### src/rtl/stack_pkg.sv
// Shared definitions for the stack sequencer: transfer op encodings, FSM states
// and the default stack base.
package stack_pkg;

  localparam logic [1:0] OP_NONE = 2'b00;
  localparam logic [1:0] OP_PUSH = 2'b01;
  localparam logic [1:0] OP_POP  = 2'b10;

  localparam int SP_RESET_DEFAULT = 2047;

  typedef enum logic {
    ST_IDLE,
    ST_XFER
  } state_e;

endpackage

### src/rtl/stack_seq_unit.sv
// Multi-word PUSH/POP sequencer: owns the stack pointer, walks N memory words one
// per cycle, stalls upstream during the walk and rejects over/underflowing requests.
module stack_seq_unit
  import stack_pkg::*;
#(
  parameter int DATA_W    = 16,
  parameter int ADDR_W    = 12,
  parameter int MAX_WORDS = 4,
  parameter int SP_RESET  = SP_RESET_DEFAULT,
  parameter int CNT_W     = $clog2(MAX_WORDS + 1)
) (
  input  logic                        clk,
  input  logic                        reset,
  input  logic                        req_valid,
  input  logic [1:0]                  req_op,
  input  logic [CNT_W-1:0]            req_words,
  input  logic [MAX_WORDS*DATA_W-1:0] push_data,
  output logic                        stall_out,
  output logic                        pop_valid,
  output logic [MAX_WORDS*DATA_W-1:0] pop_data,
  output logic                        fault_ovf,
  output logic                        fault_udf,
  output logic [ADDR_W-1:0]           sp_out,
  output logic [ADDR_W-1:0]           mem_addr,
  output logic [DATA_W-1:0]           mem_wdata,
  output logic                        mem_we,
  output logic                        mem_re,
  input  logic [DATA_W-1:0]           mem_rdata
);

  localparam int AW1 = ADDR_W + 1;
  localparam logic [AW1-1:0]   SP_BASE = AW1'(SP_RESET);
  localparam logic [CNT_W-1:0] MAX_N   = CNT_W'(MAX_WORDS);

  state_e                      state_q, state_d;
  logic [ADDR_W-1:0]           sp_q, sp_d;
  logic [CNT_W-1:0]            wordCnt_q, wordCnt_d;
  logic [CNT_W-1:0]            numWords_q, numWords_d;
  logic [1:0]                  op_q, op_d;
  logic [MAX_WORDS*DATA_W-1:0] pushData_q, pushData_d;
  logic [MAX_WORDS*DATA_W-1:0] asmData_q, asmData_d;

  logic                        idle, reqOk, accept, step, last, isPush, isPop;
  logic [AW1-1:0]              spWide, nWide;
  logic [1:0]                  curOp;
  logic [CNT_W-1:0]            curN, curK, wordIdx;
  logic [MAX_WORDS*DATA_W-1:0] curData;
  logic [DATA_W-1:0]           pushWord;

  // The acceptance cycle is itself step 0, so "current" values come straight
  // from the request then, and from the latched copies during XFER.
  always_comb begin
    idle      = (state_q == ST_IDLE) && !reset;
    spWide    = {1'b0, sp_q};
    nWide     = AW1'(req_words);
    reqOk     = req_valid && (req_op == OP_PUSH || req_op == OP_POP) &&
                (req_words != '0) && (req_words <= MAX_N);
    fault_ovf = idle && reqOk && (req_op == OP_PUSH) && (spWide + AW1'(1) < nWide);
    fault_udf = idle && reqOk && (req_op == OP_POP) && (spWide + nWide > SP_BASE);
    accept    = idle && reqOk && !fault_ovf && !fault_udf;
    step      = accept || ((state_q == ST_XFER) && !reset);
    curOp     = accept ? req_op    : op_q;
    curN      = accept ? req_words : numWords_q;
    curK      = accept ? '0        : wordCnt_q;
    curData   = accept ? push_data : pushData_q;
    isPush    = step && (curOp == OP_PUSH);
    isPop     = step && (curOp == OP_POP);
    last      = step && (curK == curN - CNT_W'(1));
    wordIdx   = curN - curK - CNT_W'(1);
  end

  always_comb begin
    pushWord = '0;
    for (int i = 0; i < MAX_WORDS; i++) begin
      if (wordIdx == CNT_W'(i)) pushWord = curData[i*DATA_W +: DATA_W];
    end
    mem_we    = isPush;
    mem_re    = isPop;
    mem_addr  = isPop ? sp_q + ADDR_W'(1) : sp_q;
    mem_wdata = isPush ? pushWord : '0;
    stall_out = step && !last;
    pop_valid = isPop && last;
    sp_out    = sp_q;
    // Words above the current step are masked so stale assembly data never leaks.
    pop_data  = '0;
    if (pop_valid) begin
      for (int i = 0; i < MAX_WORDS; i++) begin
        if (CNT_W'(i) < curK) pop_data[i*DATA_W +: DATA_W] = asmData_q[i*DATA_W +: DATA_W];
        else if (CNT_W'(i) == curK) pop_data[i*DATA_W +: DATA_W] = mem_rdata;
      end
    end
  end

  always_comb begin
    state_d    = state_q;
    sp_d       = sp_q;
    wordCnt_d  = wordCnt_q;
    numWords_d = numWords_q;
    op_d       = op_q;
    pushData_d = pushData_q;
    asmData_d  = asmData_q;
    if (step) begin
      sp_d = isPush ? sp_q - ADDR_W'(1) : sp_q + ADDR_W'(1);
      if (last) begin
        state_d   = ST_IDLE;
        wordCnt_d = '0;
      end else begin
        state_d   = ST_XFER;
        wordCnt_d = curK + CNT_W'(1);
      end
    end
    if (accept) begin
      op_d       = req_op;
      numWords_d = req_words;
      pushData_d = push_data;
    end
    if (isPop && !last) begin
      for (int i = 0; i < MAX_WORDS; i++) begin
        if (curK == CNT_W'(i)) asmData_d[i*DATA_W +: DATA_W] = mem_rdata;
      end
    end
  end

  always_ff @(posedge clk or posedge reset) begin
    if (reset) begin
      state_q    <= ST_IDLE;
      sp_q       <= ADDR_W'(SP_RESET);
      wordCnt_q  <= '0;
      numWords_q <= '0;
      op_q       <= OP_NONE;
      pushData_q <= '0;
      asmData_q  <= '0;
    end else begin
      state_q    <= state_d;
      sp_q       <= sp_d;
      wordCnt_q  <= wordCnt_d;
      numWords_q <= numWords_d;
      op_q       <= op_d;
      pushData_q <= pushData_d;
      asmData_q  <= asmData_d;
    end
  end

endmodule

### config.mk
export PLATFORM = ihp-sg13g2
export DESIGN_NAME = stack_seq_unit
export DESIGN_NICKNAME = d
export VERILOG_FILES = /design/src/rtl/stack_pkg.sv /design/src/rtl/stack_seq_unit.sv
export SDC_FILE = /design/constraint.sdc
export NUM_CORES = 1
export LEC_CHECK = 0
export CAP_MARGIN = 30
export CORE_MARGIN = 24
export CORE_UTILIZATION = 48
export DETAILED_ROUTE_END_ITERATION = 8
export DONT_BUFFER_PORTS = 1
export GPL_ROUTABILITY_DRIVEN = 1
export HOLD_SLACK_MARGIN = 0.12
export PLACE_DENSITY_LB_ADDON = 0.2
export SLEW_MARGIN = 10
export SYNTH_ARGS = -nofsm -noshare
export SYNTH_HDL_FRONTEND = slang
export SYNTH_SLANG_ARGS = --single-unit
### constraint.sdc
create_clock -name clk -period 16.3 [get_ports clk]
set_input_delay 3.26 -clock clk [delete_from_list [all_inputs] [get_ports clk]]
set_output_delay 3.26 -clock clk [all_outputs]
set_load 0.02 [all_outputs]
==> key figures <==
Flow run
  – Max-Cap Viols: 0

Floorplan
  – Die ar.: 51,200 um2
  – # Taps: 0
  – Std-Cell Rows: 46
  – Starting Density: 49.2%
  – I/O pin count: 198
  – Die W: 226 um
  – Core area: 31,000 um2
  – Die Y: 226 um

Worst setup path
  – Critical Path End Type: primary output
  – Worst Setup Start Kind: input pin
  – Critical path type: in -> out
  – CP bufs+invs: 4
  – Delay-heaviest family, CP: buffers and inverters
  – Worst setup startpoint: req_words[0]
  – Crit path depth: 12
  – Crit-path cells: o21ai_1, nand4_1, nor3_1, a21oi_1, a21oi_2, buf_1, buf_1, buf_1, buf_1, mux2_1, a22oi_1, a21oi_1
  – Required time of the critical path: 13,040 ps
  – Slowest-stage cell, CP: buf_1
  – Reg2reg end: asmData_q[58]
  – CP arrival: 5570 ps
  – Crit-path max FO: 10
  – R2R Path Start: sp_out[2]
  – CP dominant cell by count: buf_1
  – Critical Path Max Stage Delay: 270 ps
  – Flop-to-flop setup slack: 13,210 ps
  – Critical path endpoint: mem_wdata[6]
  – Reg2Reg Depth: 12

Logic synthesis
  – Sequential element share of the synthesized area: 47.9%
  – Mapped cell area: 15,200 um2
  – Gate Count Post-Synth: 841
  – Synthesized area per cell: 18.1 um2
  – Number of synthesized register bits: 149
  – Net Count, Synth: 929
  – Leading register cell type out of synthesis: dfrbpq_1
  – Number of library cell types mapped by synthesis: 33
  – YS warnings: 1

Timing
  – Slew @ Worst Pin: 535 ps
  – # setup viols final: 0
  – Hold Slack: 315 ps
  – RSZ-0062 raised after global routing: false
  – Final worst path period share: 54.2%
  – Relative max-transition margin: 78.7%
  – Max-fanout violation count: 1
  – Fmax: 0.113 GHz
  – Setup Skew: 6.95 ps
  – Slew Viols, Final: 0
  – Fin Setup TNS: 0 ps
  – Final min period: 8830 ps
  – Final hold violation count: 0

Drt
  – Final antenna-violating net count: 0
  – Vias post-DR: 6,563
  – TritonRoute pass-1 iters: 5
  – Drt drc: 0
  – Detailed-route wire length: 35,900 um
  – Initial DRC Count: 443
  – DR WL/cell: 40.1 um
  – Drt via density: 7.33

Cells and area
  – Share of layout cells above drive strength 1: 6.37%
  – Most frequent cells in the layout: 149 x dfrbpq_1, 147 x mux2_1, 89 x buf_1
  – Antenna fix cells: 0
  – Most common cell after layout, fill and taps aside: dfrbpq_1
  – P&R area growth vs syn: 7.38%
  – Final nets: 974

GRT
  – All-Layer GR Usage: 9.25%
  – Initial antenna violation count: 0
  – Busiest grt layer: Metal2
  – Remaining Overflow, GRT: 0
  – Global-route wire length before repair: 53,100 um
  – GR Util Metal3: 15.3%
  – Number of global-route vias before repair: 6,737
  – Metal4 GRT Util: 0.0685%
  – Pin count of the biggest net entering global routing: 17
  – Metal2 Use GR: 22.4%

Clock tree
  – Total CTS buffers: 49
  – Reg clk slew, reported paths: 20 ps
  – Post-CTS Resized: 0
  – Clock Latency Late Sink: 370 ps
  – Longest Clk Path Bufs: 3
  – Deepest level of the CTS H-tree: 5
  – CTS tree: built
  – Post-CTS setup buffer count: 0
  – Clk sinks: 149
  – Cts hold-fix bufs: 0
  – CTS root buffer: buf_8

Placement
  – DPL Wire Length: 28,200 um
  – Port buffer count: 0
  – Gpl congestion: 0.622

Status
  – Failing checks: fanout limit
  – Status: complete, but fails checks

Worst hold path
  – Worst hold path type: reg -> reg

Pwr
  – Max VDD drop: 1070 uV
  – Cell Pwr Density: 96.4 nW/um2
  – Leakage power: 1010 nW
==> final cells by class <==
| type | count | area [um2] |
|---|---|---|
| Fill cell | 1677 | 14600 |
| Sequential cell | 149 | 7300 |
| Multi-Input combinational cell | 565 | 6680 |
| Clock buffer | 49 | 1500 |
| Timing Repair Buffer | 89 | 646 |
| Inverter | 32 | 174 |
| Clock inverter | 11 | 59.9 |
==> tightest hold or removal path, delay by kind of cell (launching register included) <==
kind	cells	cell delay (ps)
AOI/OAI and AO/OA	1	60
DFF	1	180
buffers and inverters	1	40
==> sequential cells by signal (all words and copies together), names as in the netlist <==
| name | count |
|---|---|
| sp_out | 12 |
| pushData_q | 64 |
| wordCnt_q | 3 |
| state_q | 1 |
| numWords_q | 3 |
| asmData_q | 64 |
| op_q | 2 |
==> cell usage after synthesis (3+ instances only) <==
cell | number | share of area (%)
a21o_1 | 3 | 0.25
mux2_1 | 147 | 18
a21oi_2 | 3 | 0.29
buf_1 | 45 | 2.1
nand3b_1 | 18 | 1.5
nor2_1 | 44 | 2.1
a21oi_1 | 62 | 3.7
buf_4 | 12 | 1.1
nor3_1 | 9 | 0.54
buf_8 | 9 | 1.4
and2_1 | 9 | 0.54
nand2b_1 | 11 | 0.66
buf_2 | 26 | 1.5
a22oi_1 | 77 | 5.5
nand4_1 | 8 | 0.57
and4_1 | 4 | 0.38
xnor2_1 | 21 | 2.0
buf_16 | 3 | 0.89
o21ai_1 | 18 | 1.1
inv_1 | 32 | 1.1
nor4_1 | 3 | 0.21
nor2b_1 | 12 | 0.71
dfrbpq_1 | 149 | 48
nand3_1 | 29 | 1.7
nand2_1 | 76 | 3.6
==> per-stage QoR <==
stage / total power [mW] / utilization [%] / area [um2] / std cells / setup slack (ps)
2_1_floorplan: 1.08 / - / 15200 / 841 / 6400
3_3_place_gp: 1.14 / 47.8 / 14800 / 835 / 7600
3_5_place_dp: 1.15 / 47.8 / 14800 / 835 / 7470
4_1_cts: 1.58 / 52.8 / 16400 / 895 / 7450
5_1_grt: 1.65 / 52.8 / 16400 / 895 / 7170
6_report: 1.58 / 52.8 / 16400 / 895 / 7470
==> layer usage <==
| metal | share of wire (%) | vias to the layer above | wire [um] |
|---|---|---|---|
| Metal1 | - | 3160 | - |
| Metal2 | 50 | 3213 | 17800 |
| Metal3 | 47 | 188 | 17000 |
| Metal4 | 3.0 | 2 | 1070 |
| Metal5 | 0.020 | - | 7 |
==> cells by family after synthesis <==
logic type             count (synthesis)  synth area share [%]
buffers and inverters                127                  8.27
AND/OR/NAND/NOR                      230                  13.1
AO/OA/AOI/OAI                        164                  10.9
flip-flops                           149                  47.9
multiplexers                         148                  17.6
XOR/XNOR                              23                  2.19
==> where the power goes <==
part	internal, mW	switching (mW)
logic	0.155	0.210
registers	0.725	0.0617
clock network	0.293	0.132
total	1.17	0.403
==> how the worst min path moves through the flow <==
| stage | startpoint | to | slack [ps] | cells past startpoint |
|---|---|---|---|---|
| after floorplan | op_q[1] | op_q[1] | 290 | 2 |
| after global placement | op_q[1] | op_q[1] | 300 | 2 |
| after detailed placement | op_q[1] | op_q[1] | 310 | 2 |
| after CTS | asmData_q[6] | asmData_q[6] | 320 | 1 |
| after global routing | asmData_q[25] | asmData_q[25] | 320 | 1 |
| final | op_q[1] | op_q[1] | 310 | 2 |
No activity file was read; power rests on OpenSTA's default activity.
